File: src/rtl/ttt_engine_nxk_if.sv
// Move handshake between the move-input logic and the tic-tac-toe engine.
interface ttt_engine_nxk_if #(
    parameter int IW = 2
);
    logic          move_valid;
    logic [IW-1:0] move_row;
    logic [IW-1:0] move_col;
    logic          move_ready;
    logic          move_accept;
    logic          move_reject;

    modport master (
        output move_valid, move_row, move_col,
        input  move_ready, move_accept, move_reject
    );

    modport slave (
        input  move_valid, move_row, move_col,
        output move_ready, move_accept, move_reject
    );
endinterface

File: src/rtl/ttt_engine_nxk.sv
// N x N, K-in-a-row tic-tac-toe engine: move legality, board state,
// move counter and a one-cycle registered win/draw check.
module ttt_engine_nxk #(
    parameter int N  = 3,
    parameter int K  = 3,
    parameter int IW = (N <= 2) ? 1 : $clog2(N),
    parameter int CW = $clog2(N*N+1)
) (
    input  logic                  clk,
    input  logic                  rst,
    input  logic                  new_game,
    ttt_engine_nxk_if.slave       mv,
    output logic                  turn,
    output logic [N*N-1:0]        board_p1,
    output logic [N*N-1:0]        board_p2,
    output logic [CW-1:0]         move_count,
    output logic                  win_p1,
    output logic                  win_p2,
    output logic                  draw,
    output logic                  game_over
);
    localparam logic [1:0] S_WAIT  = 2'd0;
    localparam logic [1:0] S_CHECK = 2'd1;
    localparam logic [1:0] S_OVER  = 2'd2;

    logic [1:0]     state;
    logic           last_p2;
    logic           accept_q;
    logic           reject_q;
    logic [N*N-1:0] hit;
    logic [N*N-1:0] mb;
    logic [N*N-1:0] hit_h, hit_v, hit_d, hit_a;
    logic           legal;
    logic           any_win;

    // Bitmask of K cells starting at (r0,c0) stepping by (dr,dc).
    function automatic logic [N*N-1:0] line_mask(int r0, int c0, int dr, int dc);
        logic [N*N-1:0] m;
        int idx;
        m = '0;
        for (int unsigned i = 0; i < K; i++) begin
            idx = (r0 + dr*int'(i))*N + c0 + dc*int'(i);
            m = m | ({{(N*N-1){1'b0}}, 1'b1} << idx);
        end
        return m;
    endfunction

    // Only the last mover can have just completed a line.
    assign mb = last_p2 ? board_p2 : board_p1;

    for (genvar r = 0; r < N; r++) begin : g_r
        for (genvar c = 0; c < N; c++) begin : g_c
            assign hit[r*N+c] = (mv.move_row == IW'(r)) && (mv.move_col == IW'(c));
            if (c + K <= N) begin : g_h
                localparam logic [N*N-1:0] M = line_mask(r, c, 0, 1);
                assign hit_h[r*N+c] = (mb & M) == M;
            end else begin : g_hn
                assign hit_h[r*N+c] = 1'b0;
            end
            if (r + K <= N) begin : g_v
                localparam logic [N*N-1:0] M = line_mask(r, c, 1, 0);
                assign hit_v[r*N+c] = (mb & M) == M;
            end else begin : g_vn
                assign hit_v[r*N+c] = 1'b0;
            end
            if (r + K <= N && c + K <= N) begin : g_d
                localparam logic [N*N-1:0] M = line_mask(r, c, 1, 1);
                assign hit_d[r*N+c] = (mb & M) == M;
            end else begin : g_dn
                assign hit_d[r*N+c] = 1'b0;
            end
            if (r + K <= N && c >= K - 1) begin : g_a
                localparam logic [N*N-1:0] M = line_mask(r, c, 1, -1);
                assign hit_a[r*N+c] = (mb & M) == M;
            end else begin : g_an
                assign hit_a[r*N+c] = 1'b0;
            end
        end
    end

    // An out-of-range index matches no cell, so hit is all-zero for it.
    assign legal   = (|hit) && !(|(hit & (board_p1 | board_p2)));
    assign any_win = |{hit_h, hit_v, hit_d, hit_a};

    assign mv.move_ready  = (state == S_WAIT);
    assign mv.move_accept = accept_q;
    assign mv.move_reject = reject_q;
    assign game_over      = win_p1 | win_p2 | draw;

    // Game FSM: accept/reject moves, then register the win/draw result.
    always_ff @(posedge clk) begin
        if (!rst || new_game) begin
            state      <= S_WAIT;
            turn       <= 1'b0;
            last_p2    <= 1'b0;
            board_p1   <= '0;
            board_p2   <= '0;
            move_count <= '0;
            win_p1     <= 1'b0;
            win_p2     <= 1'b0;
            draw       <= 1'b0;
            accept_q   <= 1'b0;
            reject_q   <= 1'b0;
        end else begin
            accept_q <= 1'b0;
            reject_q <= 1'b0;
            case (state)
                S_WAIT: begin
                    if (mv.move_valid) begin
                        if (legal) begin
                            if (turn) board_p2 <= board_p2 | hit;
                            else      board_p1 <= board_p1 | hit;
                            accept_q   <= 1'b1;
                            move_count <= move_count + CW'(1);
                            turn       <= ~turn;
                            last_p2    <= turn;
                            state      <= S_CHECK;
                        end else begin
                            reject_q <= 1'b1;
                        end
                    end
                end
                S_CHECK: begin
                    if (any_win) begin
                        if (last_p2) win_p2 <= 1'b1;
                        else         win_p1 <= 1'b1;
                        state <= S_OVER;
                    end else if (move_count == CW'(N*N)) begin
                        draw  <= 1'b1;
                        state <= S_OVER;
                    end else begin
                        state <= S_WAIT;
                    end
                end
                S_OVER:  state <= S_OVER;
                default: state <= S_WAIT;
            endcase
        end
    end
endmodule

File: src/flat_wrapper.sv
// flat-port wrapper written by rule: the top's interface ports become plain ports
module ttt_engine_nxk_flat 
#(
    parameter int N  = 3,
    parameter int K  = 3,
    parameter int IW = (N <= 2) ? 1 : $clog2(N),
    parameter int CW = $clog2(N*N+1)
)
  (clk, rst, new_game, turn, board_p1, board_p2, move_count, win_p1, win_p2, draw, game_over, mv_move_valid, mv_move_row, mv_move_col, mv_move_ready, mv_move_accept, mv_move_reject);
  ttt_engine_nxk_if #(.IW(IW)) mv_i ();
  input  logic clk;
  input  logic rst;
  input  logic new_game;
  output logic turn;
  output logic [N*N-1:0] board_p1;
  output logic [N*N-1:0] board_p2;
  output logic [CW-1:0] move_count;
  output logic win_p1;
  output logic win_p2;
  output logic draw;
  output logic game_over;
  input wire logic [$bits(mv_i.move_valid)-1:0] mv_move_valid;
  input wire logic [$bits(mv_i.move_row)-1:0] mv_move_row;
  input wire logic [$bits(mv_i.move_col)-1:0] mv_move_col;
  output wire logic [$bits(mv_i.move_ready)-1:0] mv_move_ready;
  output wire logic [$bits(mv_i.move_accept)-1:0] mv_move_accept;
  output wire logic [$bits(mv_i.move_reject)-1:0] mv_move_reject;
  assign mv_i.move_valid = mv_move_valid;
  assign mv_i.move_row = mv_move_row;
  assign mv_i.move_col = mv_move_col;
  assign mv_move_ready = mv_i.move_ready;
  assign mv_move_accept = mv_i.move_accept;
  assign mv_move_reject = mv_i.move_reject;
  ttt_engine_nxk #(.N(N), .K(K), .IW(IW), .CW(CW)) u_core (.clk(clk), .rst(rst), .new_game(new_game), .mv(mv_i), .turn(turn), .board_p1(board_p1), .board_p2(board_p2), .move_count(move_count), .win_p1(win_p1), .win_p2(win_p2), .draw(draw), .game_over(game_over));
endmodule
File: config.mk
export PLATFORM = ihp-sg13g2
export DESIGN_NAME = ttt_engine_nxk_flat
export DESIGN_NICKNAME = d
export VERILOG_FILES = /design/src/rtl/ttt_engine_nxk_if.sv /design/src/rtl/ttt_engine_nxk.sv /design/src/flat_wrapper.sv
export SDC_FILE = /design/constraint.sdc
export NUM_CORES = 1
export LEC_CHECK = 0
export BUFFER_PORTS_ARGS = -buffer_cell sg13g2_buf_2
export CORE_MARGIN = 20
export CORE_UTILIZATION = 30
export DETAILED_ROUTE_END_ITERATION = 6
export GPL_ROUTABILITY_DRIVEN = 1
export PLACE_DENSITY = 0.46
export SLEW_MARGIN = 20
export SYNTH_ARGS = -nofsm -noshare
export SYNTH_HDL_FRONTEND = slang
export SYNTH_SLANG_ARGS = --single-unit
File: constraint.sdc
create_clock -name clk -period 1 [get_ports clk]
set_input_delay 0.05 -clock clk [delete_from_list [all_inputs] [get_ports clk]]
set_output_delay 0.05 -clock clk [all_outputs]
set_load 0.005 [all_outputs]
==> results.md, run 1 <==
- Netlist Area Pre-Place: 3162 um2
- Drt total wl: 7.986 mm
- Cells after DPL: 335
- Sequential area share after synthesis: 48.02%
- RSZ-0062 raised after global routing: true
- CP peak stage delay: 0.20 ns
- Fillers: 641
- Routed len/inst: 22.50 um
- Slowest CP cell: dfrbpq_2
- Register Area: 1531 um2
- Final setup viols: 30
- Main flop type after synthesis: dfrbpq_1
- CP bufs+invs: 2
- Yosys warns: 1
- # hold bufs at CTS: 0
- Wire length on Metal3: 3.702 mm
- P_int: 2.163 mW
- Synthesized area per cell: 15.89 um2
- H-tree depth: 3
- Nets: 358
- Pwr Total: 2.615 mW
- Leak Pwr: 357.2 nW
- Fin Clk Skew: 0.01091 ns
- Crit path setup slack, layout: -0.1788 ns
- Starting Density: 31.47%
- Hold Path Class: in2reg
- First drt pass iteration count: 4
- DRC: 0
- Critical path capture point type: flip-flop
- Sw Share: 17.28%
- Critical path's top delay family: compound AO/OA/AOI/OAI gates
- Grt ovf: 0
- Multi-input logic area: 1571 um2
- VDD IR max: 8.302 mV
- Rows: 26
- Clock network power share: 28.6%
- Relative slew slack: 91.45%
- Post-synth cell types: 30
- Hpwl dp: 6.320 mm
- Synth-to-layout area growth: 45.21%
- Total number of vias: 1815
- Die X: 142.7 um
- CP max FO: 4
- Initial DRC Count: 53
- Die height: 142.7 um
- WL Metal2: 4.158 mm
- Critical path class: reg2reg
- Max-fanout violation count: 0
- #FFs+latches synth: 31
- Pin count of the biggest net entering global routing: 9
- Post-Syn Instances: 199
- CTS tree: built
- # port buffers: 37
- Crit-path cells: or2_1, a21o_1, a22oi_1, buf_1, buf_2, and4_1, mux2_1
- Minimum clock period: 1.179 ns
- Sw Pwr: 0.4518 mW
- # clock sinks: 31
- Worst-Skew Late Latency: 0.23 ns
- Worst-Margin Slew: 0.2144 ns
- CTS Buf Count: 9
- Initial antenna violation count: 0
- Vias in the first global route: 1928
- Routed length on Metal4: 124 um
- Max cap viols: 0
- Number of placed I/O pins: 38
- Post-Layout Cell Count: 355
- Buffer depth of the longest clock path: 2
- Outcome: complete, but fails checks
- Flop pwr share: 64.7%
- Gr usage total: 5.703%
- Crit share post-route: 117.9%
- N_diodes: 0
- Max frequency: 848.3 MHz
- Core area: 10050 um2
- Share of layout cells above drive strength 1: 27.04%
- DRT antenna net count: 0
- Failing checks: negative setup slack
- Worst-path clk slew: 0.05 ns
- First-pass GRT wire length: 12.39 mm
- Crit path DAT: 1.30 ns
- Setup crit start kind: flip-flop
- Tapcells inserted: 0
- Global placer's final weighted congestion: 0.4755
- Power per Cell Area: 569.4 nW/um2
- Root buffer cell: buf_4
- WP data required: 1.12 ns
- Post-DR vias/cell: 5.113
- Die area: 20350 um2
- Final hold vios: 0
- Fin. max-slew vios: 0
- Comb power frac: 6.7%
[final timing paths]
kind	end	slack, ns	depth (start not counted)	from
max	u_core.move_count[1]	-0.18	7	u_core.board_p1[3]
min	u_core.draw	0.11	4	rst
max reg2reg	u_core.move_count[1]	-0.18	7	u_core.board_p1[3]
min reg2reg	u_core.win_p2	0.30	2	u_core.win_p2
[synth_stat cells, types with 3 or more instances]
cell / count / area share [%]
o21ai_1: 26 / 7.5
inv_1: 10 / 1.7
nor2b_1: 3 / 0.86
or3_1: 5 / 2.0
a21o_1: 4 / 1.6
a21oi_1: 4 / 1.1
a22oi_1: 7 / 2.4
buf_1: 5 / 1.1
nand2_1: 23 / 5.3
or4_1: 4 / 1.8
nand3_1: 5 / 1.4
nor4_1: 5 / 1.7
and4_1: 3 / 1.4
nor2_1: 16 / 3.7
mux2_1: 5 / 2.9
nor3_1: 6 / 1.7
dfrbpq_1: 31 / 48
and2_1: 10 / 2.9
nand2b_2: 4 / 1.8
and3_1: 3 / 1.2
nand4_1: 6 / 2.1
[routing by layer]
layer | share of wire (%) | GRT usage (%)
Metal2 | 52 | 13.86
Metal3 | 46 | 9.452
Metal4 | 1.6 | 0
Metal5 | 0 | 0
[power groups by stage]
stage               combinational [mW]  sequential, mW  clock, mW
floorplan                       0.0857            1.71          0
global placement                 0.165            1.71          0
detailed placement               0.164            1.71          0
CTS                              0.166            1.69      0.774
global route                     0.195            1.69      0.840
finish                           0.174            1.69      0.749
[worst register-to-register path, delay by kind of cell, from the launching register on]
| family | cells | stage delay, ns |
|---|---|---|
| AOI/OAI and AO/OA | 2 | 0.28 |
| buffers and inverters | 2 | 0.20 |
| DFF | 1 | 0.20 |
| and+or+nand+nor | 2 | 0.24 |
| muxes | 1 | 0.15 |
[state kept, by name, summed over array words and instances, names as in the netlist]
signal                 count
u_core.board_p1            9
u_core.board_p2            9
u_core.move_count          4
u_core.state               2
u_core.draw                1
u_core.last_p2             1
u_core.mv.move_accept      1
u_core.mv.move_reject      1
u_core.turn                1
u_core.win_p1              1
u_core.win_p2              1
[layout by cell type, fill, tap and decap left out, types with 6 or more instances in the layout]
cell type | netlist | layout
a22oi_1 | 7 | 7
and2_1 | 10 | 10
buf_1 | 5 | 61
buf_2 | 1 | 57
buf_4 | 2 | 12
dfrbpq_1 | 31 | 24
dfrbpq_2 | 0 | 7
inv_1 | 10 | 11
nand2_1 | 23 | 23
nand4_1 | 6 | 6
nor2_1 | 16 | 14
o21ai_1 | 26 | 26
tiehi | 1 | 31
[kinds of logic (layout without fill, tap and decap cells)]
group | after synthesis | count (layout) | share of synthesized area [%]
buf+inv | 18 | 144 | 4.074
flops | 31 | 31 | 48.02
mux | 5 | 5 | 2.869
compound gates | 43 | 43 | 13.53
other cells | 1 | 31 | 0.2295
simple gates | 101 | 101 | 31.27
[area by class of cell]
| cell class | instances | share of cell area [%] |
|---|---|---|
| multi-input combinational | 149 | 34.22 |
| inverter | 10 | 1.185 |
| clock buffer | 15 | 3.793 |
| sequential | 31 | 33.35 |
| clock inverter | 1 | 0.1185 |
| timing repair buffer | 118 | 22.44 |
| tie | 31 | 4.899 |
[repair_timing]
action,CTS,global route
setup endpoints to repair,31,31
gates cloned,0,0
resized for setup,7,14
setup buffers,4,3
pin swaps,16,11
[through the flow]
step / TNS (ns) / util, % / setup slack [ns] / hold slack [ns] / area, um2
finish: -3.362 / 45.70 / -0.1788 / 0.1103 / 4592
global route: -5.854 / 45.70 / -0.2436 / 0.1139 / 4592
CTS: -3.677 / 44.56 / -0.1707 / 0.09155 / 4478
detailed placement: -3.497 / 42.47 / -0.1612 / 0.2743 / 4267
global placement: -3.501 / 42.47 / -0.1576 / 0.2725 / 4267
floorplan: -0.1760 / - / -0.07342 / 0.1633 / 3411
Note: power is estimated with default switching activity, not from simulation.
==> run 2, diff against run 1 <==
--- a/config.mk
+++ b/config.mk
@@ -7,10 +7,10 @@
 export LEC_CHECK = 0
 export BUFFER_PORTS_ARGS = -buffer_cell sg13g2_buf_2
 export CORE_MARGIN = 20
-export CORE_UTILIZATION = 30
+export CORE_UTILIZATION = 50
 export DETAILED_ROUTE_END_ITERATION = 6
 export GPL_ROUTABILITY_DRIVEN = 1
-export PLACE_DENSITY = 0.46
+export PLACE_DENSITY = 0.73
 export SLEW_MARGIN = 20
 export SYNTH_ARGS = -nofsm -noshare
 export SYNTH_HDL_FRONTEND = slang
==> run 2 against run 1 <==
Against the previous run: the flow still finishes with violations (negative setup slack); sequential share of layout area rose by 0.88 points; first-iteration DRC count rose by 110%; global-route usage rose by 1.6 points; critical path depth did not move; sequential cell count did not move; clock skew fell by 0.0068 ns; maximum frequency rose by 2.0%; via count rose by 1.7%; clock power fell by 6.0%; count of clock-buffer cells in the layout fell by 1; critical endpoint is now u_core.move_count[2]; largest cell class unchanged; largest power group unchanged; highest routed layer unchanged.
==> results.md, run 2 (synthesis results as in run 1) <==
- Worst-Skew Late Latency: 0.22 ns (about the same)
- First-pass GRT wire length: 11.26 mm (-9.1%)
- Total number of vias: 1845 (+1.7%)
- Commonest non-fill, non-tap cell in the layout: buf_1
- Hpwl dp: 5.694 mm (-9.9%)
- Rows: 20 (-23%)
- Fin. max-slew vios: 0 (unchanged)
- Share of layout cells above drive strength 1: 25.87% (-1.2 points)
- Hold slack: 0.1004 ns (-0.009979 ns)
- Pin count of the biggest net entering global routing: 9 (unchanged)
- Regs by FF count: u_core.board_p1 (9), u_core.board_p2 (9), u_core.move_count (4)
- Synth-to-layout area growth: 41.65%
- Final setup viols: 30 (unchanged)
- Tapcells inserted: 0 (unchanged)
- Max-fanout violation count: 0 (unchanged)
- Outcome: complete, but fails checks
- Initial DRC Count: 111 (+110%)
- Root buffer cell: buf_4
- RSZ-0062 raised after global routing: true
- Crit path setup slack, layout: -0.1552 ns (+0.02365 ns)
- Starting Density: 52.82% (+21 points)
- Number of placed I/O pins: 38 (unchanged)
- Minimum clock period: 1.155 ns (-0.02365 ns)
- Initial antenna violation count: 0 (unchanged)
- # clock sinks: 31 (unchanged)
- VDD IR max: 5.248 mV (-37%)
- WP data required: 1.11 ns (about the same)
- Drt total wl: 7.234 mm (-9.4%)
- Max cap viols: 0 (unchanged)
- Die height: 119.5 um (-16%)
- # hold bufs at CTS: 0 (unchanged)
- Pwr Total: 2.567 mW (-1.8%)
- Nets: 348 (-2.8%)
- Leak Pwr: 116.0 nW (-68%)
- Crit share post-route: 115.5% (-2.4 points)
- Buffer depth of the longest clock path: 2 (unchanged)
- N_diodes: 0 (unchanged)
- Setup crit start kind: flip-flop
- Routed len/inst: 21.03 um (-6.5%)
- CTS tree: built
- First drt pass iteration count: 4 (unchanged)
- Setup TNS: -3.145 ns (+0.2167 ns)
- # port buffers: 37 (unchanged)
- Die X: 119.5 um (-16%)
- Power per Cell Area: 573.0 nW/um2 (+0.63%)
- H-tree depth: 3 (unchanged)
- Pre-CTS setup slack: -0.1538 ns (+0.007455 ns)
- Grt ovf: 0 (unchanged)
- CTS Buf Count: 9 (unchanged)
- Worst-Margin Slew: 0.2016 ns (-0.01278 ns)
- Max frequency: 865.7 MHz (+2.0%)
- Critical path class: reg2reg
- Worst-path clk slew: 0.04 ns (about the same)
- Hold Path Class: in2reg
- Vias in the first global route: 1819 (-5.7%)
- Post-DR vias/cell: 5.363 (+4.9%)
- Global placer's final weighted congestion: 0.5081 (+6.9%)
- DRC: 0 (unchanged)
- CP max FO: 4 (unchanged)
- Die area: 14290 um2 (-30%)
- Core area: 5988 um2 (-40%)
- Relative slew slack: 91.96% (+0.51 points)
- Most frequent cells in the layout: buf_1, buf_2, tiehi
- Gr usage total: 7.340% (+1.6 points)
- Critical path capture point type: flip-flop
- DRT antenna net count: 0 (unchanged)
- Final hold vios: 0 (unchanged)
- Failing checks: negative setup slack
- Crit path DAT: 1.27 ns (-0.03 ns)
- Fin Clk Skew: 0.004135 ns (-0.006774 ns)
==> run 2: changes by cell type in the layout (fill, tap and decap cells not counted), moves of 2 or more <==
| cell | previous run | this run |
|---|---|---|
| buf_1 | 61 | 57 |
| buf_2 | 57 | 52 |
| nor2_1 | 14 | 12 |
| nor2_2 | 3 | 5 |
==> run 2: layout make-up <==
cell class              instances  area, um2
flip-flops and latches         31       1533
clock inverters                 1      5.443
repair buffers                108      925.3
multi-input cells             149       1569
fillers                       299       1508
clock buffers                  14      166.9
inverters                      10      54.43
tie cells                      31      225.0
==> run 2: timing repair <==
item                       4_1_cts  5_1_grt
setup buffers                    2        3
setup endpoints to repair       30       31
cloned                           0        0
pin swaps                       13        8
resized for setup                7        8
==> run 2: report_power, final <==
group	internal (mW)	switching [mW]
Sequential	1.69	0.00478
Combinational	0.0713	0.0974
Clock	0.388	0.317
==> run 2: worst paths after layout <==
path	end	depth (start not counted)	from	slack, ns
max	u_core.move_count[2]	7	u_core.board_p2[2]	-0.16
min	u_core.mv.move_reject	4	mv_move_valid	0.10
max reg2reg	u_core.move_count[2]	7	u_core.board_p2[2]	-0.16
min reg2reg	u_core.win_p2	2	u_core.win_p2	0.30
==> run 2: metal layers <==
metal,wire length [um],global-route usage [%]
Metal2,3787,19.06
Metal3,3224,11.31
Metal4,221,0
Metal5,0,0
==> run 2: stage by stage <==
stage                     utilization, %  cells  cell area (um2)
after global placement             70.06    325             4195
after floorplan                        -    229             3411
after detailed placement           70.06    325             4195
after global routing               74.82    344             4480
final                              74.82    344             4480
after CTS                          73.85    342             4422
==> run 2: worst max-delay path, stage by stage, from the launching register on <==
cell and delay, ns:
dfrbpq_2 0.19, or2_1 0.11, a21o_1 0.11, a22oi_1 0.15, buf_1 0.12, buf_2 0.08
nand4_1 0.12, mux2_1 0.16
==> run 3, diff against run 2 <==
--- a/config.mk
+++ b/config.mk
@@ -7,10 +7,11 @@
 export LEC_CHECK = 0
 export BUFFER_PORTS_ARGS = -buffer_cell sg13g2_buf_2
 export CORE_MARGIN = 20
-export CORE_UTILIZATION = 50
+export CORE_UTILIZATION = 55
 export DETAILED_ROUTE_END_ITERATION = 6
 export GPL_ROUTABILITY_DRIVEN = 1
-export PLACE_DENSITY = 0.73
+export PLACE_DENSITY = 0.77
+export SKIP_LAST_GASP = 1
 export SLEW_MARGIN = 20
 export SYNTH_ARGS = -nofsm -noshare
 export SYNTH_HDL_FRONTEND = slang
==> constraint.sdc (replaced) <==
create_clock -name clk -period 1.2 [get_ports clk]
set_input_delay 0.06 -clock clk [delete_from_list [all_inputs] [get_ports clk]]
set_output_delay 0.06 -clock clk [all_outputs]
set_load 0.005 [all_outputs]
==> run 3 against run 2 <==
Against the previous run: the run now ends clean; sequential cell count unchanged; core utilization increased by 1.3 points; sequential share of layout area increased by 2.7 points; first-iteration DRC count is 15% lower; worst hold slack better by 0.029 ns; register-to-register slack better by 0.19 ns; total power shrank 21%; non-clock buffer count is 32 lower; via count is 8.3% lower; maximum frequency is 1.1% lower; global-route usage shrank 0.31 points; sequential power is 17% lower; largest cell class unchanged; largest power group unchanged.
==> results.md, run 3 (synthesis results as in run 1) <==
- Critical path class: reg2reg
- Final setup viols: 0 (-100%)
- # clock sinks: 31 (unchanged)
- VDD IR max: 4.126 mV (-21%)
- Worst-path clk slew: 0.04 ns (about the same)
- Multi-input logic area: 1530 um2 (-2.5%)
- Critical path's top delay family: simple AND/OR/NAND/NOR gates
- Worst-Margin Slew: 0.2557 ns (+0.05405 ns)
- Max layer used: Metal4
- Global placer's final weighted congestion: 0.5157 (+1.5%)
- Share of layout cells above drive strength 1: 20.52% (-5.4 points)
- Sw Share: 15.23% (-1.1 points)
- Fillers: 252 (-16%)
- DRC: 0 (unchanged)
- Critical path capture point type: flip-flop
- Nets: 316 (-9.2%)
- DP Area: 3921 um2 (-6.5%)
- P_int: 1.730 mW (-19%)
- Fin Clk Skew: 0.004258 ns (+0.0001231 ns)
- H-tree depth: 3 (unchanged)
- Die height: 115.8 um (-3.1%)
- Total number of vias: 1691 (-8.3%)
- N_diodes: 0 (unchanged)
- Cells after DPL: 293 (-9.8%)
- WL Metal2: 3.397 mm (-10%)
- Starting Density: 58.43% (+5.6 points)
- Initial antenna violation count: 0 (unchanged)
- Crit path DAT: 1.25 ns (-0.02 ns)
- Slowest CP cell: nor4_2
- Root buffer cell: buf_4
- Wire length on Metal3: 3.084 mm (-4.3%)
- Register Area: 1522 um2 (-0.71%)
- Sw Pwr: 0.3108 mW (-26%)
- Leak Pwr: 103.5 nW (-11%)
- Number of placed I/O pins: 38 (unchanged)
- Rows: 19 (-5.0%)
- Buffer depth of the longest clock path: 2 (unchanged)
- Regs by FF count: u_core.board_p1 (9), u_core.board_p2 (9), u_core.move_count (4)
- Commonest non-fill, non-tap cell in the layout: buf_2
- Minimum clock period: 1.168 ns (+0.01323 ns)
- Crit share post-route: 97.37% (-18 points)
- Grt ovf: 0 (unchanged)
- First-pass GRT wire length: 10.63 mm (-5.6%)
- Setup crit start kind: flip-flop
- Worst-Skew Late Latency: 0.22 ns (about the same)
- Post-DR vias/cell: 5.508 (+2.7%)
- Tapcells inserted: 0 (unchanged)
- CP bufs+invs: 1 (-1)
- Hold slack: 0.1290 ns (+0.02863 ns)
- Post-Layout Cell Count: 307 (-11%)
- Final hold vios: 0 (unchanged)
- Max cap viols: 0 (unchanged)
- First drt pass iteration count: 4 (unchanged)
- Crit-path cells: nor2_1, nor3_1, nor4_2, nand4_1, buf_4, o21ai_1
- Max-fanout violation count: 0 (unchanged)
- Hold Path Class: in2reg
- Die X: 115.8 um (-3.1%)
- # hold bufs at CTS: 0 (unchanged)
- Gr usage total: 7.032% (-0.31 points)
- # port buffers: 37 (unchanged)
- Vias in the first global route: 1707 (-6.2%)
- CTS tree: built
- Routed length on Metal4: 211 um (-4.5%)
- Power per Cell Area: 495.2 nW/um2 (-14%)
- WP data required: 1.29 ns (+0.18 ns)
- CP max FO: 6 (+2)
- Core area: 5412 um2 (-9.6%)
- Drt total wl: 6.692 mm (-7.5%)
- Synth-to-layout area growth: 30.29%
- Reg-to-reg setup timing slack: 0.03 ns (+0.19 ns)
- Post-Layout Inst Area: 4121 um2 (-8.0%)
- Comb power frac: 5.8% (-0.8 points)
- CP peak stage delay: 0.25 ns (+0.06 ns)
- Flop pwr share: 69.2% (+3.2 points)
- RSZ-0062 raised after global routing: true
- Die area: 13420 um2 (-6.1%)
- Hpwl dp: 5.349 mm (-6.1%)
- Routed len/inst: 21.80 um (+3.7%)
- Relative slew slack: 89.80% (-2.2 points)
- Clock network power share: 24.9% (-2.5 points)
- Initial DRC Count: 94 (-15%)
- CTS Buf Count: 9 (unchanged)
- Fin. max-slew vios: 0 (unchanged)
- DRT antenna net count: 0 (unchanged)
- Pin count of the biggest net entering global routing: 9 (unchanged)
- Most frequent cells in the layout: buf_2, buf_1, tiehi
- Outcome: finished, final reports clean
- Max frequency: 855.9 MHz (-1.1%)
-- run 3: cell types whose count changed in the layout (fill, tap and decap cells not counted), sizes merged --
cell and delta:
buf -37
-- run 3: path summary, 6_finish.rpt --
check / start / end / cells past startpoint
hold reg to reg: u_core.win_p2 / u_core.win_p2 / 2
setup / recovery: u_core.board_p1[4] / u_core.board_p1[2] / 6
hold / removal: mv_move_valid / u_core.mv.move_reject / 4
setup reg to reg: u_core.board_p1[4] / u_core.board_p1[2] / 6
-- run 3: layout make-up --
| cell class | instances | share of cell area [%] |
|---|---|---|
| timing repair buffer | 76 | 15.85 |
| inverter | 10 | 1.321 |
| clock inverter | 1 | 0.1321 |
| sequential | 31 | 36.94 |
| tie | 31 | 5.460 |
| multi-input combinational | 149 | 37.12 |
| clock buffer | 9 | 3.170 |
-- run 3: metal layers --
| metal | vias to the layer above | GRT usage, % |
|---|---|---|
| Metal5 | - | 0 |
| Metal3 | 41 | 11.71 |
| Metal1 | 920 | - |
| Metal4 | 0 | 0 |
| Metal2 | 730 | 17.06 |
-- run 3: worst reg2reg max path: cells and delay by family, from the launching register on --
kind,cells,stage delay [ns]
flops,1,0.20
buf+inv,1,0.15
simple gates,4,0.57
compound gates,1,0.11
-- run 3: through the flow --
stage	utilization [%]	TNS [ns]	power, mW	setup WS [ns]
after detailed placement	72.44	-0.04187	1.540	-0.01891
after global placement	72.44	0	1.538	0.003786
after global routing	76.13	-0.1463	2.102	-0.02949
after CTS	74.96	0	2.044	0.01907
final	76.13	0	2.041	0.03160
after floorplan	-	0	1.495	0.08215
-- run 3: timing repair --
action / CTS / global route
resized for setup: 0 / 8
endpoints found under the setup margin: 0 / 23
setup buffers: 0 / 5
-- run 3: power by group through the flow --
stage	combinational, mW	clock (mW)	sequential [mW]
3_3_place_gp	0.111	0	1.43
4_1_cts	0.113	0.519	1.41
2_1_floorplan	0.0679	0	1.43
5_1_grt	0.132	0.558	1.41
3_5_place_dp	0.113	0	1.43
6_report	0.119	0.509	1.41
